`src/rtl/fact_pkg.sv`:
```
// Shared types and constants for the iterative factorial engine.
package fact_pkg;

  typedef enum logic {
    IDLE = 1'b0,
    RUN  = 1'b1
  } state_t;

  localparam int unsigned ACC_INIT   = 1;
  localparam int unsigned CMP_THRESH = 1;

endpackage

```
`src/rtl/fact_down_cnt.sv`:
```
// Loadable down-counter holding the next factorial multiplicand.
module fact_down_cnt #(
  parameter int unsigned SIZE = 8
) (
  input  logic            clk,
  input  logic            rst,
  input  logic            i_load,
  input  logic            i_en,
  input  logic [SIZE-1:0] i_d,
  output logic [SIZE-1:0] o_q
);

  logic [SIZE-1:0] r_q;

  // Load has priority over decrement.
  always_ff @(posedge clk) begin
    if (rst) begin
      r_q <= '0;
    end else if (i_load) begin
      r_q <= i_d;
    end else if (i_en) begin
      r_q <= r_q - SIZE'(1);
    end
  end

  assign o_q = r_q;

endmodule

```
`src/rtl/fact_iter_unit.sv`:
```
// Iterative unsigned factorial: result = n! mod 2^SIZE, one multiply per cycle.
module fact_iter_unit
  import fact_pkg::*;
#(
  parameter int unsigned SIZE = 8
) (
  input  logic            clk,
  input  logic            rst,
  input  logic            start,
  input  logic [SIZE-1:0] n,
  output logic            busy,
  output logic            done,
  output logic [SIZE-1:0] result,
  output logic            overflow
);

  localparam int unsigned PW = 2 * SIZE;

  state_t          r_state;
  state_t          w_state_nxt;
  logic [SIZE-1:0] r_acc;
  logic [SIZE-1:0] w_acc_nxt;
  logic            r_ovf_run;
  logic            w_ovf_run_nxt;
  logic [SIZE-1:0] r_result;
  logic [SIZE-1:0] w_result_nxt;
  logic            r_overflow;
  logic            w_overflow_nxt;
  logic            r_busy;
  logic            w_busy_nxt;
  logic            r_done;
  logic            w_done_nxt;

  logic            w_load;
  logic            w_dec;
  logic [SIZE-1:0] w_cnt;
  logic            w_gt;
  logic [PW-1:0]   w_prod;
  logic            w_prod_ovf;

  fact_down_cnt #(.SIZE(SIZE)) u_cnt (
    .clk    (clk),
    .rst    (rst),
    .i_load (w_load),
    .i_en   (w_dec),
    .i_d    (n),
    .o_q    (w_cnt)
  );

  // Full-width product so overflow sees the bits dropped by truncation.
  assign w_gt       = (w_cnt > SIZE'(CMP_THRESH));
  assign w_prod     = PW'(r_acc) * PW'(w_cnt);
  assign w_prod_ovf = |w_prod[PW-1:SIZE];

  always_ff @(posedge clk) begin
    if (rst) begin
      r_state    <= IDLE;
      r_acc      <= '0;
      r_ovf_run  <= 1'b0;
      r_result   <= '0;
      r_overflow <= 1'b0;
      r_busy     <= 1'b0;
      r_done     <= 1'b0;
    end else begin
      r_state    <= w_state_nxt;
      r_acc      <= w_acc_nxt;
      r_ovf_run  <= w_ovf_run_nxt;
      r_result   <= w_result_nxt;
      r_overflow <= w_overflow_nxt;
      r_busy     <= w_busy_nxt;
      r_done     <= w_done_nxt;
    end
  end

  always_comb begin
    w_state_nxt    = r_state;
    w_acc_nxt      = r_acc;
    w_ovf_run_nxt  = r_ovf_run;
    w_result_nxt   = r_result;
    w_overflow_nxt = r_overflow;
    w_busy_nxt     = r_busy;
    w_done_nxt     = 1'b0;
    w_load         = 1'b0;
    w_dec          = 1'b0;
    case (r_state)
      IDLE: begin
        if (start) begin
          w_load        = 1'b1;
          w_acc_nxt     = SIZE'(ACC_INIT);
          w_ovf_run_nxt = 1'b0;
          w_busy_nxt    = 1'b1;
          w_state_nxt   = RUN;
        end
      end
      RUN: begin
        if (w_gt) begin
          w_dec         = 1'b1;
          w_acc_nxt     = w_prod[SIZE-1:0];
          w_ovf_run_nxt = r_ovf_run | w_prod_ovf;
        end else begin
          w_result_nxt   = r_acc;
          w_overflow_nxt = r_ovf_run;
          w_done_nxt     = 1'b1;
          w_busy_nxt     = 1'b0;
          w_state_nxt    = IDLE;
        end
      end
      default: w_state_nxt = IDLE;
    endcase
  end

  assign busy     = r_busy;
  assign done     = r_done;
  assign result   = r_result;
  assign overflow = r_overflow;

endmodule

```
`config.mk`:
```
export PLATFORM = ihp-sg13g2
export DESIGN_NAME = fact_iter_unit
export DESIGN_NICKNAME = d
export VERILOG_FILES = /design/src/rtl/fact_pkg.sv /design/src/rtl/fact_down_cnt.sv /design/src/rtl/fact_iter_unit.sv
export SDC_FILE = /design/constraint.sdc
export NUM_CORES = 1
export LEC_CHECK = 0
export BUFFER_PORTS_ARGS = -buffer_cell sg13g2_buf_2
export CAP_MARGIN = 5
export CORE_MARGIN = 20
export CORE_UTILIZATION = 63
export DETAILED_ROUTE_END_ITERATION = 10
export GPL_TIMING_DRIVEN = 1
export PLACE_DENSITY = 0.91
export SLEW_MARGIN = 0
export SYNTH_ARGS = -nofsm -noshare
export SYNTH_HDL_FRONTEND = slang
export SYNTH_HIERARCHICAL = 1
export SYNTH_SLANG_ARGS = --single-unit
```
`constraint.sdc`:
```
create_clock -name clk -period 2.35 [get_ports clk]
set_input_delay 0.47 -clock clk [delete_from_list [all_inputs] [get_ports clk]]
set_output_delay 0.47 -clock clk [all_outputs]
set_load 0.02 [all_outputs]
```
### Yosys cells after proc, flatten, opt, wreduce, memory -nomap -nowiden

Index checks and enable logic that the tools add are counted.

| storage, ports and cells | value |
|---|---|
| register bits after elaboration | 29 |
| input port bits | 11 |
| output and inout port bits | 11 |
| word-level logic and storage cells | 40 |

| cells by class | value |
|---|---|
| add/sub/neg operators | 1 |
| $mul | 1 |
| order comparisons | 1 |
| equality and inequality tests | 3 |
| muxes and demuxes | 17 |
| bitwise gates (word level) | 3 |
| reductions and logical operators | 6 |

Operators with widths:

| operator | number |
|---|---|
| two-way mux 8 bit | 4 |
| multiplier 8 x 8 -> 16 bit | 1 |
| case mux 8 bit (2 select lines) | 1 |
| two-way mux 1 bit | 9 |
| > comparator 8 x 1 -> 1 bit (second input constant) | 1 |
| OR reduction 8 bit | 1 |
| subtractor 8 x 1 -> 8 bit (second input constant) | 1 |
| case mux 1 bit (2 select lines) | 3 |
| AND reduction 2 bit | 3 |
| inequality test 2 bit (second input constant) | 2 |
| inequality test 2 x 1 -> 1 bit (second input constant) | 1 |
| NOT 1 bit | 2 |
| nonzero test 2 bit | 1 |
| OR reduction 2 bit | 1 |
| OR 1 bit | 1 |

### Depth between registers and ports, before layout

Gate-level depths: netlist of the first run.

| logic depth | value |
|---|---|
| word-level depth | 5 |
| mapped depth | 14 |
| gate-level depth less buffers | 11 |

### Modules after synthesis

The synthesis of the first run kept the hierarchy.

Modules (own cells, without submodules):

| module | times used | cells each | area an instance (um^2) | seq. area each (um^2) |
|---|---|---|---|---|
| fact_iter_unit | 1 | 419 | 5078.2 | 1028.8 |
| fact_down_cnt | 1 | 51 | 847.3 | 391.9 |

### Least setup slack after synthesis of the first run

OpenSTA, ideal clock, no wires.

| path | value |
|---|---|
| path type | reg2reg |
| from | register u_cnt.r_q[2], in the netlist u_cnt/o_q[2] |
| to | register r_acc[7] |
| library setup time | 124 ps |
| data arrival time | 1781 ps |
| data required time | 2226 ps |
| setup slack | 445 ps |
| cell stages (with the launch flop) | 13 |
| path buffers | 1 |
| clock period less this slack | 1905 ps |
| cell sequence | dfrbpq_1 buf_16 a22oi_1 o21ai_1 xnor2_1 xnor2_1 xor2_1 xnor2_1 o21ai_1 a221oi_1 nand2_1 mux2_1 a21oi_2 |

| between the ends | value |
|---|---|
| longest elaborated chain between the ends | 3 |
| elaborated cells between the ends (all ways) | 6 |
| classes of those cells | 1 x mul; 1 x order compare; 1 x eq/ne; 2 x mux; 1 x reduce/logical |

Ends and longest elaborated chain:

| element | RTL line | source |
|---|---|---|
| from (decl) | fact_down_cnt.sv:13 | `logic [SIZE-1:0] r_q;` |
| from (signal assigned) | fact_down_cnt.sv:20 | `r_q <= i_d;` |
| from (signal assigned) | fact_down_cnt.sv:22 | `r_q <= r_q - SIZE'(1);` |
| multiplier 8 x 8 -> 16 bit / > comparator 8 x 1 -> 1 bit (equally long branches) | fact_iter_unit.sv:52, fact_iter_unit.sv:51 |  |
| two-way mux 8 bit / inequality test 2 x 1 -> 1 bit (equally long branches) | - |  |
| case mux 8 bit (2 select lines) / AND reduction 2 bit (equally long branches) | - |  |
| to (signal assigned) | fact_iter_unit.sv:66 | `r_acc <= w_acc_nxt;` |
| to (decl) | fact_iter_unit.sv:21 | `logic [SIZE-1:0] r_acc;` |

Parallel ways exist; a longest one is shown, timed or not. The select of a mux whose other input is x is not followed.
A chain may end at the register's enable or synchronous reset.

### Worst setup path in the final report of the first run

Ends and elaborated chain as after synthesis.

==> results by group, run 1 <==
Floorplan
  – Core area: between 8000 and 9000 um^2
  – Initial core utilization: 67.7%
  – Well tap count: 0
  – Die width: 137 um
  – Die ar.: 18,800 um^2
  – FP Rows: 24
  – Die height: between 100 and 150 um
  – # IOs: 22

Timing
  – Max-slew violation count: 0
  – Final setup violation count: 0
  – Max Clk Rate: around 460 MHz
  – Setup TNS: 0 ps
  – Hold WS: 331 ps
  – Worst-margin pin slew: between 200 and 300 ps
  – RSZ-0062 raised after global routing: no
  – Final hold violations: 0
  – Fin crit share: just over 90%
  – Max-fanout violation count: 0
  – Clock skew: between 7 and 8 ps
  – Relative slew slack: 88.4%
  – Min Tclk post-route: roughly 2200 ps

Global route
  – Metal2 Resource Use GR: around a quarter
  – First-pass GRT wire length: 19.2 mm
  – Grt total ovfl: 0
  – GR Metal4 Demand/Resource: less than 1%
  – Routing usage on Metal3: around 13%
  – Gr busiest metal: Metal2
  – Initial antenna violation count: 0
  – Largest net degree at the start of global routing: 9
  – GRT Util Overall: just under 9%
  – Vias in the first global route: 3,165

CTS
  – TritonCTS clock tree: done
  – Root buf cell: buf_4
  – CTS max path bufs: 2
  – Cts bufs inserted: 9
  – H-tree depth: 3
  – Clk pin slew, worst setup/hold paths: 40 ps
  – Clock Latency Late Sink: ~220 ps
  – Clock Sinks: 29

Routing
  – DRT iter0 DRCs: 239
  – Via count: between 3k and 4k
  – DR DRC count: 0
  – Routed Antenna Nets: 0
  – Number of vias per cell: about 6.4
  – Routed wire length: about 12 mm
  – Routed length per instance: between 20 and 25 um
  – First-pass iteration count of the detailed router: 4

Synthesis
  – Xor/xnor share of the synthesized area: a little under a fifth
  – Synth cell types: 35
  – Compound-cell area share of the yosys netlist: between 15 and 20%
  – Syn_area_per_cell: about 13 um^2
  – Post-synthesis mux area share: under 10%
  – Combinational family with the most area after synthesis: simple AND/OR/NAND/NOR gates
  – Simple-Gate Fraction of Synth Area: 31.1%
  – Post-Syn Area: 5930 um^2
  – Seq/Total Area, Yosys: between 20% and 30%
  – Top FF cell, synth: dfrbpq_1
  – Seq cells post-synth: 29
  – YS warnings: 4
  – Mapped Cells: 470

Cells and area
  – Share of layout cells above drive strength 1: about 7.8%
  – NumNets Final: about 550
  – N_diodes: 0
  – Layout area overhead: 8.70%
  – Most common cell after layout, fill and taps aside: nand2_1
  – Most frequent cells in the layout: 83 x nand2_1, 54 x xnor2_1, 43 x o21ai_1

Power and ir drop
  – Max IR drop VDD: roughly 3.1 mV
  – Total power draw: between 1 and 1.5 mW
  – Pwr dens: a little under 200 nW/um^2
  – Leakage: 179 nW

Hold path
  – HP Class: flop to flop

Run
  – Max_cap viols: 0

Critical path
  – CP Class: flop to flop
  – CP startpoint kind: flop
  – CP Max Fanout: 8
  – Endpoint class of the critical path: flop
  – Worst Path Arrival: 2290 ps
  – Critical path required time: 2450 ps

Placed design
  – IO buf count: 21
  – GP Congestion: about 0.5
  – DP HPWL: around 9.3 mm

Status
  – Status: finished, final reports clean
-- layout make-up --
cell class / count / area, um^2
inverter: 13 / 70.8
clock inverter: 3 / 16.3
tie: 29 / 210
fill: 390 / 2310
clock buffer: 9 / 131
multi-input combinational: 392 / 4090
sequential: 29 / 1420
timing repair buffer: 64 / 506
-- kinds of logic after synthesis --
kind of cell,after synthesis
muxes,12
xor gates and xnor gates,74
buffers and inverters,47
other,2
AOI/OAI and AO/OA,96
DFF,29
and+or+nand+nor,210
-- metrics by stage --
| stage | util [%] | setup WS [ps] | std cells | instance area, um^2 |
|---|---|---|---|---|
| floorplan | - | 445 | 497 | 6120 |
| finish | 73.6 | 162 | 539 | 6440 |
| CTS | 73.5 | 165 | 539 | 6430 |
| detailed placement | 71.8 | 218 | 527 | 6280 |
| global placement | 71.8 | 361 | 527 | 6280 |
| global route | 73.6 | 2.39 | 539 | 6440 |
-- critical path, stage by stage, from the launching register on --
cell and delay [ps]:
dfrbpq_1 200, buf_1 160, a22oi_1 120, o21ai_1 210
xnor2_1 220, xnor2_1 160, xor2_1 190, xnor2_1 200
o21ai_1 80, a221oi_1 230, nand2_1 90, mux2_1 130
a21oi_2 60
-- synthesized netlist by cell type (6+ instances only) --
cell | instances | area share [%]
and2_1 | 9 | 1.4
a21oi_1 | 33 | 5.1
nor2_1 | 22 | 2.7
nand2_1 | 83 | 10
nand3b_1 | 6 | 1.3
buf_1 | 19 | 2.3
xnor2_1 | 54 | 13
nand2b_1 | 12 | 1.8
nand3_1 | 16 | 2.4
buf_2 | 11 | 1.7
dfrbpq_1 | 29 | 24
o21ai_1 | 43 | 6.6
nor3_1 | 6 | 0.92
mux2_1 | 12 | 3.7
or2_1 | 12 | 1.8
a22oi_1 | 9 | 1.6
xor2_1 | 20 | 4.9
inv_1 | 13 | 1.2
nor2b_1 | 15 | 2.3
nand4_1 | 10 | 1.8
nor4_1 | 7 | 1.3
-- sequential cells by signal (all words and copies together), names as in the netlist --
name and count:
busy 1, done 1, overflow 1, r_acc 8, r_ovf_run 1, r_state 1
result 8, u_cnt/o_q 8
-- what timing repair did --
action	4_1_cts	5_1_grt
endpoints found under the setup margin	0	1
setup buffers	0	0
hold buffers	0	0
resized for setup	0	1
-- metal layers --
metal,vias up,part of all wire [%],routed length [um]
Metal3,181,42,5090
Metal4,0,7.9,964
Metal2,1542,50,6160
Metal1,1708,-,-
Metal5,-,0,0
-- path summary, 6_finish.rpt --
check / slack (ps) / start / endpoint / cells past startpoint
min: 330 / busy$_SDFFE_PP0P_ / busy$_SDFFE_PP0P_ / 2
max reg2reg: 160 / u_cnt/o_q[2]$_SDFFE_PP0P_ / r_acc[7]$_SDFFE_PP0P_ / 12
min reg2reg: 330 / busy$_SDFFE_PP0P_ / busy$_SDFFE_PP0P_ / 2
max: 160 / u_cnt/o_q[2]$_SDFFE_PP0P_ / r_acc[7]$_SDFFE_PP0P_ / 12
-- where the power goes --
part | internal, mW | switching, mW
clock network | 0.144 | 0.137
registers | 0.700 | 0.0257
logic | 0.0896 | 0.154
total | 0.934 | 0.317
Note: power is estimated with default switching activity, not from simulation.
==> run 2, diff against run 1 <==
--- a/config.mk
+++ b/config.mk
@@ -5,13 +5,14 @@
 export SDC_FILE = /design/constraint.sdc
 export NUM_CORES = 1
 export LEC_CHECK = 0
+export ABC_AREA = 1
 export BUFFER_PORTS_ARGS = -buffer_cell sg13g2_buf_2
 export CAP_MARGIN = 5
 export CORE_MARGIN = 20
 export CORE_UTILIZATION = 63
 export DETAILED_ROUTE_END_ITERATION = 10
 export GPL_TIMING_DRIVEN = 1
-export PLACE_DENSITY = 0.91
+export PLACE_DENSITY = 0.9
 export SLEW_MARGIN = 0
 export SYNTH_ARGS = -nofsm -noshare
 export SYNTH_HDL_FRONTEND = slang
==> run 2 against run 1 <==
Die area increased by 2.2%. Fmax increased by 3.9%. Non-clock buffer count decreased by 17. Core utilization decreased by 3.7 points. Clock-buffer cell count unchanged. Via count increased by 1.9%. Hold slack got worse by 44 ps. Largest power group unchanged. Area after synthesis increased by 3.2%.
==> results by group, run 2 <==
CTS
  – TritonCTS clock tree: done
  – Clock Latency Late Sink: ~220 ps
  – H-tree depth: 3
  – Clk pin slew, worst setup/hold paths: roughly 40 ps
  – Clock Sinks: 29
  – Root buf cell: buf_4
  – Cts bufs inserted: 9
  – PostCTS Resize Cnt: 0
  – CTS max path bufs: 2

Timing
  – Hold WS: between 200 and 300 ps
  – Setup TNS: 0 ps
  – RSZ-0062 raised after global routing: no
  – Max Clk Rate: 475 MHz
  – Relative slew slack: a little under 90%
  – Worst-margin pin slew: roughly 310 ps
  – Fin crit share: 89.6%
  – Clock skew: roughly 7.4 ps
  – Final hold violations: 0
  – Min Tclk post-route: 2110 ps
  – Max-slew violation count: 0
  – Max-fanout violation count: 0
  – Final WS setup: between 200 and 250 ps
  – Final setup violation count: 0

Synthesis
  – Most frequent cell after synthesis: nand2_1
  – Area leader, netlist: dfrbpq_1
  – Top FF cell, synth: dfrbpq_1
  – YS warnings: 4
  – Synth cell types: 30
  – Syn_area_per_cell: ~11 um^2
  – Top cells by area, synth: dfrbpq_1 23%, nand2_1 18%, nand3_1 7.7%
  – Seq cells post-synth: 29
  – Seq/Total Area, Yosys: a little under a quarter
  – Most frequent cells after synthesis: 148 x nand2_1, 75 x inv_1, 52 x nand3_1
  – Mapped Cells: 555
  – Post-Syn Area: around 6100 um^2
  – Yosys top cell area share: a little under a quarter

Critical path
  – CP startpoint kind: flop
  – Endpoint class of the critical path: flop
  – Crit. Startpoint: u_cnt/o_q[3]$_SDFFE_PP0P_
  – CP Max Fanout: 6
  – Crit path top cell by count: nand2_1
  – Crit-path leading delay family: simple AND/OR/NAND/NOR gates
  – Slowest cell delay on critical path: ~250 ps
  – Reg-to-reg startpoint: u_cnt/o_q[3]$_SDFFE_PP0P_
  – Crit path buf inv count: 2
  – Worst Path Arrival: approximately 2200 ps
  – Slowest cell on crit path: dfrbpq_1
  – CP Class: flop to flop
  – Critical path required time: 2440 ps
  – Critical-path cell list: buf_1 -> nand2_2 -> o21ai_1 -> xnor2_1 -> nand3b_1 -> nand3_1 -> nand2_1 -> nand2_1 -> nand2_1 -> nand2b_1 -> nand2_1 -> nand2_2 -> nand2_2 -> nand2_1 -> nand2_1 -> inv_1 -> nand2_1 -> nand3_1 -> a21oi_1

Placed design
  – DP HPWL: between 9 and 10 mm
  – Dpl cells: 605
  – IO buf count: 21
  – GP Congestion: around 0.47
  – Dpl ws: 234 ps
  – DP Area: around 6300 um^2

Routing
  – DR DRC count: 0
  – Metal2 Wirelength: roughly 6 mm
  – Metal4 WL: 970 um
  – First-pass iteration count of the detailed router: 4
  – Via count: around 3.5k
  – Routed Antenna Nets: 0
  – Routed length per instance: between 15 and 20 um
  – Metal3 WL: approximately 4.4 mm
  – Number of vias per cell: 5.65
  – Routed wire length: ~11 mm
  – DRT iter0 DRCs: just under 200

Floorplan
  – Well tap count: 0
  – Die height: 139 um
  – # IOs: 22
  – Die ar.: between 15,000 and 20,000 um^2
  – Core area: 9250 um^2
  – Die width: 139 um
  – Initial core utilization: 66.1%
  – FP Rows: 25

Cells and area
  – Cell area after layout: around 6500 um^2
  – Non-filler cells, final: around 620
  – Layout area overhead: 5.73%
  – NumNets Final: about 630
  – Most frequent cells in the layout: 148 x nand2_1, 78 x inv_1, 52 x nand3_1
  – Fillers: around 510
  – Most common cell after layout, fill and taps aside: nand2_1
  – N_diodes: 0
  – Share of layout cells above drive strength 1: 10.8%

Global route
  – Largest net degree at the start of global routing: 9
  – First-pass GRT wire length: roughly 19 mm
  – GRT Util Overall: 8.27%
  – Vias in the first global route: 3,279
  – Grt total ovfl: 0
  – Initial antenna violation count: 0

Power and ir drop
  – Power share of the combinational group: between 10 and 15%
  – Pwr dens: roughly 180 nW/um^2
  – Clock share of power: between 20% and 30%
  – Sw power: between 0.2 and 0.3 mW
  – Max IR drop VDD: a little over 2 mV
  – Pint: 0.893 mW
  – Flop pwr share: 62.2%
  – Sw frac: roughly 22%
  – Leakage: between 150 and 200 nW

Run
  – Max_cap viols: 0

Status
  – Status: finished, final reports clean

Hold path
  – Hold Crit Start: busy$_SDFFE_PP0P_
  – HP Class: flop to flop
## run 2: changes by cell type in the layout (fill, tap and decap cells not counted), moves of 13 or more
cell     previous run  this run
buf_1              41        25
xnor2_1            54        30
nand3_1            16        52
inv_1              16        78
nand2_2             1        24
o21ai_1            43        21
nor2_1             22        35
nand2_1            83       148
## run 2: cells by family after synthesis
group / after synthesis / share of synthesized area [%]
xor+xnor: 45 / 10.7
compound gates: 66 / 10.3
simple gates: 312 / 42.2
flops: 29 / 23.2
other cells: 2 / 0.237
buf+inv: 101 / 13.3
## run 2: layout make-up
type / count / area [um^2] / area share (%)
clock inverters: 3 / 16.3 / 0.253
inverters: 79 / 441 / 6.82
clock buffers: 9 / 131 / 2.02
repair buffers: 47 / 381 / 5.89
flip-flops and latches: 29 / 1420 / 22.0
tie cells: 29 / 210 / 3.26
multi-input cells: 423 / 3860 / 59.8
## run 2: final timing paths
check	slack, ps	to	cells past startpoint
worst max-delay path	240	r_acc[7]$_SDFFE_PP0P_	19
worst min-delay path	290	busy$_SDFFE_PP0P_	2
worst max register to register	240	r_acc[7]$_SDFFE_PP0P_	19
worst min register to register	290	busy$_SDFFE_PP0P_	2
## run 2: timing repair
item	4_1_cts	5_1_grt
setup buffers	0	2
hold buffers	0	0
endpoints found under the setup margin	0	2
## run 2: metrics by stage
step	total power [mW]	util, %
after floorplan	0.861	-
after global placement	0.874	68.1
after detailed placement	0.881	68.1
after CTS	1.16	69.7
after global routing	1.20	69.9
final	1.15	69.9
## run 2: worst min-delay path: stages (launching register included)
cell	delay, ps
dfrbpq_1	180
inv_1	30
a21oi_1	50
## run 2: power groups by stage
stage	Sequential, mW	Combinational, mW	Clock, mW
2_1_floorplan	0.715	0.146	0
3_3_place_gp	0.723	0.152	0
3_5_place_dp	0.723	0.159	0
4_1_cts	0.715	0.159	0.281
5_1_grt	0.718	0.182	0.300
6_report	0.716	0.162	0.272
## run 2: routing by layer
metal	vias up	share of wire, %	track usage (%)
Metal1	1846	-	-
Metal2	1509	53	22.8
Metal4	2	8.4	0.507
Metal5	-	0.26	0
Metal3	139	38	11.3
==> run 3, diff against run 2 <==
--- a/config.mk
+++ b/config.mk
@@ -12,7 +12,7 @@
 export CORE_UTILIZATION = 63
 export DETAILED_ROUTE_END_ITERATION = 10
 export GPL_TIMING_DRIVEN = 1
-export PLACE_DENSITY = 0.9
+export PLACE_DENSITY_LB_ADDON = 0.15
 export SLEW_MARGIN = 0
 export SYNTH_ARGS = -nofsm -noshare
 export SYNTH_HDL_FRONTEND = slang
==> run 3 against run 2 <==
Die area stayed put. Cell count decreased by 0.48%. Clock skew decreased by 0.54 ps. Clock power about the same. Cell area fell by 0.25%. Via count decreased by 0.92%. Global-route usage decreased by 0.068 points. Fmax is 2.8% lower. Largest cell class unchanged.
==> results by group, run 3 (synthesized netlist as in run 2, its figures left out) <==
Critical path
  – Reg-to-reg startpoint: r_acc[0]$_SDFFE_PP0P_
  – CP Class: flop to flop
  – CP Max Fanout: 5
  – Crit-path leading delay family: simple AND/OR/NAND/NOR gates
  – Crit path top cell by count: nand2_2
  – Critical path required time: around 2400 ps
  – Slowest cell on crit path: dfrbpq_1
  – Worst Path Arrival: 2260 ps
  – Endpoint class of the critical path: flop
  – R2R cell count: 18
  – Worst reg2reg endpoint: r_ovf_run$_SDFFE_PP0P_
  – Critical-path cell list: buf_1 -> nand2_1 -> xnor2_1 -> xnor2_1 -> nand3_1 -> nand3_1 -> nand2_2 -> nand2_1 -> nand2_1 -> nor2_2 -> a21oi_2 -> o21ai_1 -> nand2_2 -> nand2_2 -> nand2_2 -> nand2_2 -> nand2_2 -> a21oi_2
  – Slowest cell delay on critical path: between 200 and 250 ps
  – Reg-to-reg slack, setup: 180 ps
  – CP startpoint kind: flop
  – Crit path buf inv count: 1
  – Crit. Startpoint: r_acc[0]$_SDFFE_PP0P_

Power and ir drop
  – Flop pwr share: between 60% and 70%
  – Pint: between 0.8 and 0.9 mW
  – Leakage: around 200 nW
  – Power share of the combinational group: about 14%
  – Sw power: 0.257 mW
  – Max IR drop VDD: between 5 and 6 mV
  – Sw frac: approximately 22%
  – Total power draw: between 1 and 1.5 mW
  – Pwr dens: approximately 180 nW/um^2
  – Clock share of power: approximately a quarter

Routing
  – Metal2 Wirelength: between 5 and 6 mm
  – Routed wire length: ~11 mm
  – Metal3 WL: ~4.7 mm
  – Via count: 3,464
  – First-pass iteration count of the detailed router: 5
  – Routed Antenna Nets: 0
  – Routed length per instance: roughly 18 um
  – DR DRC count: 0
  – Metal4 WL: roughly 550 um
  – Number of vias per cell: ~5.6
  – DRT iter0 DRCs: approximately 220

CTS
  – CTS Hold Bufs: 0
  – H-tree depth: 3
  – Cts bufs inserted: 9
  – Postcts setup bufs: 0
  – Clock Latency Late Sink: 220 ps
  – Clk pin slew, worst setup/hold paths: ~40 ps
  – PostCTS Resize Cnt: 0
  – TritonCTS clock tree: done
  – Clock Sinks: 29
  – Root buf cell: buf_4
  – CTS max path bufs: 2

Cells and area
  – N_diodes: 0
  – Fillers: between 500 and 600
  – Most frequent cells in the layout: 148 x nand2_1, 78 x inv_1, 52 x nand3_1
  – NumNets Final: approximately 630
  – Layout area overhead: 5.46%
  – Cell area after layout: around 6400 um^2
  – Non-filler cells, final: around 620
  – Most common cell after layout, fill and taps aside: nand2_1
  – Share of layout cells above drive strength 1: 10.9%

Floorplan
  – FP Rows: 25
  – Die ar.: between 15,000 and 20,000 um^2
  – Initial core utilization: between 60% and 70%
  – Die width: 139 um
  – # IOs: 22
  – Die height: 139 um
  – Core area: approximately 9300 um^2
  – Well tap count: 0

Timing
  – Final hold violations: 0
  – RSZ-0062 raised after global routing: no
  – Max Clk Rate: roughly 460 MHz
  – Max-fanout violation count: 0
  – Clock skew: just under 7 ps
  – Final setup violation count: 0
  – Relative slew slack: ~87%
  – Max-slew violation count: 0
  – Min Tclk post-route: roughly 2200 ps
  – Setup TNS: 0 ps
  – Worst-margin pin slew: 324 ps
  – Fin crit share: 92.2%

Global route
  – Vias in the first global route: ~3.3k
  – GRT Util Overall: between 8 and 9%
  – Initial antenna violation count: 0
  – First-pass GRT wire length: approximately 19 mm
  – Grt total ovfl: 0
  – Largest net degree at the start of global routing: 9

Placed design
  – IO buf count: 21
  – DP HPWL: about 9 mm
  – GP Congestion: between 0.4 and 0.5
  – Dpl cells: 604
  – DP Area: approximately 6300 um^2

Hold path
  – Min-Delay Path Depth: 2
  – Worst Hold Endpoint: busy$_SDFFE_PP0P_
  – HP Class: flop to flop
  – Hold Crit Start: busy$_SDFFE_PP0P_

Status
  – Status: finished, final reports clean

Run
  – Max_cap viols: 0
[run 3: how the worst max path moves through the flow]
stage | to | slack, ps | depth (start not counted)
floorplan | r_ovf_run$_SDFFE_PP0P_ | 660 | 18
global placement | r_ovf_run$_SDFFE_PP0P_ | 330 | 18
detailed placement | r_ovf_run$_SDFFE_PP0P_ | 200 | 18
CTS | r_ovf_run$_SDFFE_PP0P_ | 180 | 18
global route | r_ovf_run$_SDFFE_PP0P_ | 20 | 19
finish | r_ovf_run$_SDFFE_PP0P_ | 180 | 18
[run 3: power groups by stage]
stage	clock [mW]	combinational, mW	sequential (mW)
2_1_floorplan	0	0.146	0.715
3_3_place_gp	0	0.152	0.725
3_5_place_dp	0	0.156	0.726
4_1_cts	0.280	0.156	0.719
5_1_grt	0.299	0.180	0.721
6_report	0.272	0.159	0.719
[run 3: tightest hold or removal path, stage by stage (launching register included)]
cell      delay, ps
dfrbpq_1        180
inv_1            30
a21oi_1          50
[run 3: layout make-up]
| type | count | area (um^2) | area share [%] |
|---|---|---|---|
| Multi-Input combinational cell | 423 | 3860 | 59.9 |
| Sequential cell | 29 | 1420 | 22.0 |
| Inverter | 79 | 441 | 6.84 |
| Timing Repair Buffer | 44 | 365 | 5.66 |
| Tie cell | 29 | 210 | 3.26 |
| Clock buffer | 9 | 131 | 2.03 |
| Clock inverter | 3 | 16.3 | 0.253 |
[run 3: per-stage QoR]
stage	utilization [%]	setup slack, ps	hold slack, ps
final	69.7	184	294
after global routing	69.7	16.0	313
after CTS	69.7	179	303
after detailed placement	68.1	204	291
after global placement	68.1	334	282
after floorplan	-	663	279
[run 3: routing by layer]
layer	up-vias	global-route usage (%)	share of wire, %
Metal2	1506	21.1	53
Metal5	-	0	0.17
Metal1	1837	-	-
Metal3	115	12.6	42
Metal4	6	0.193	4.9
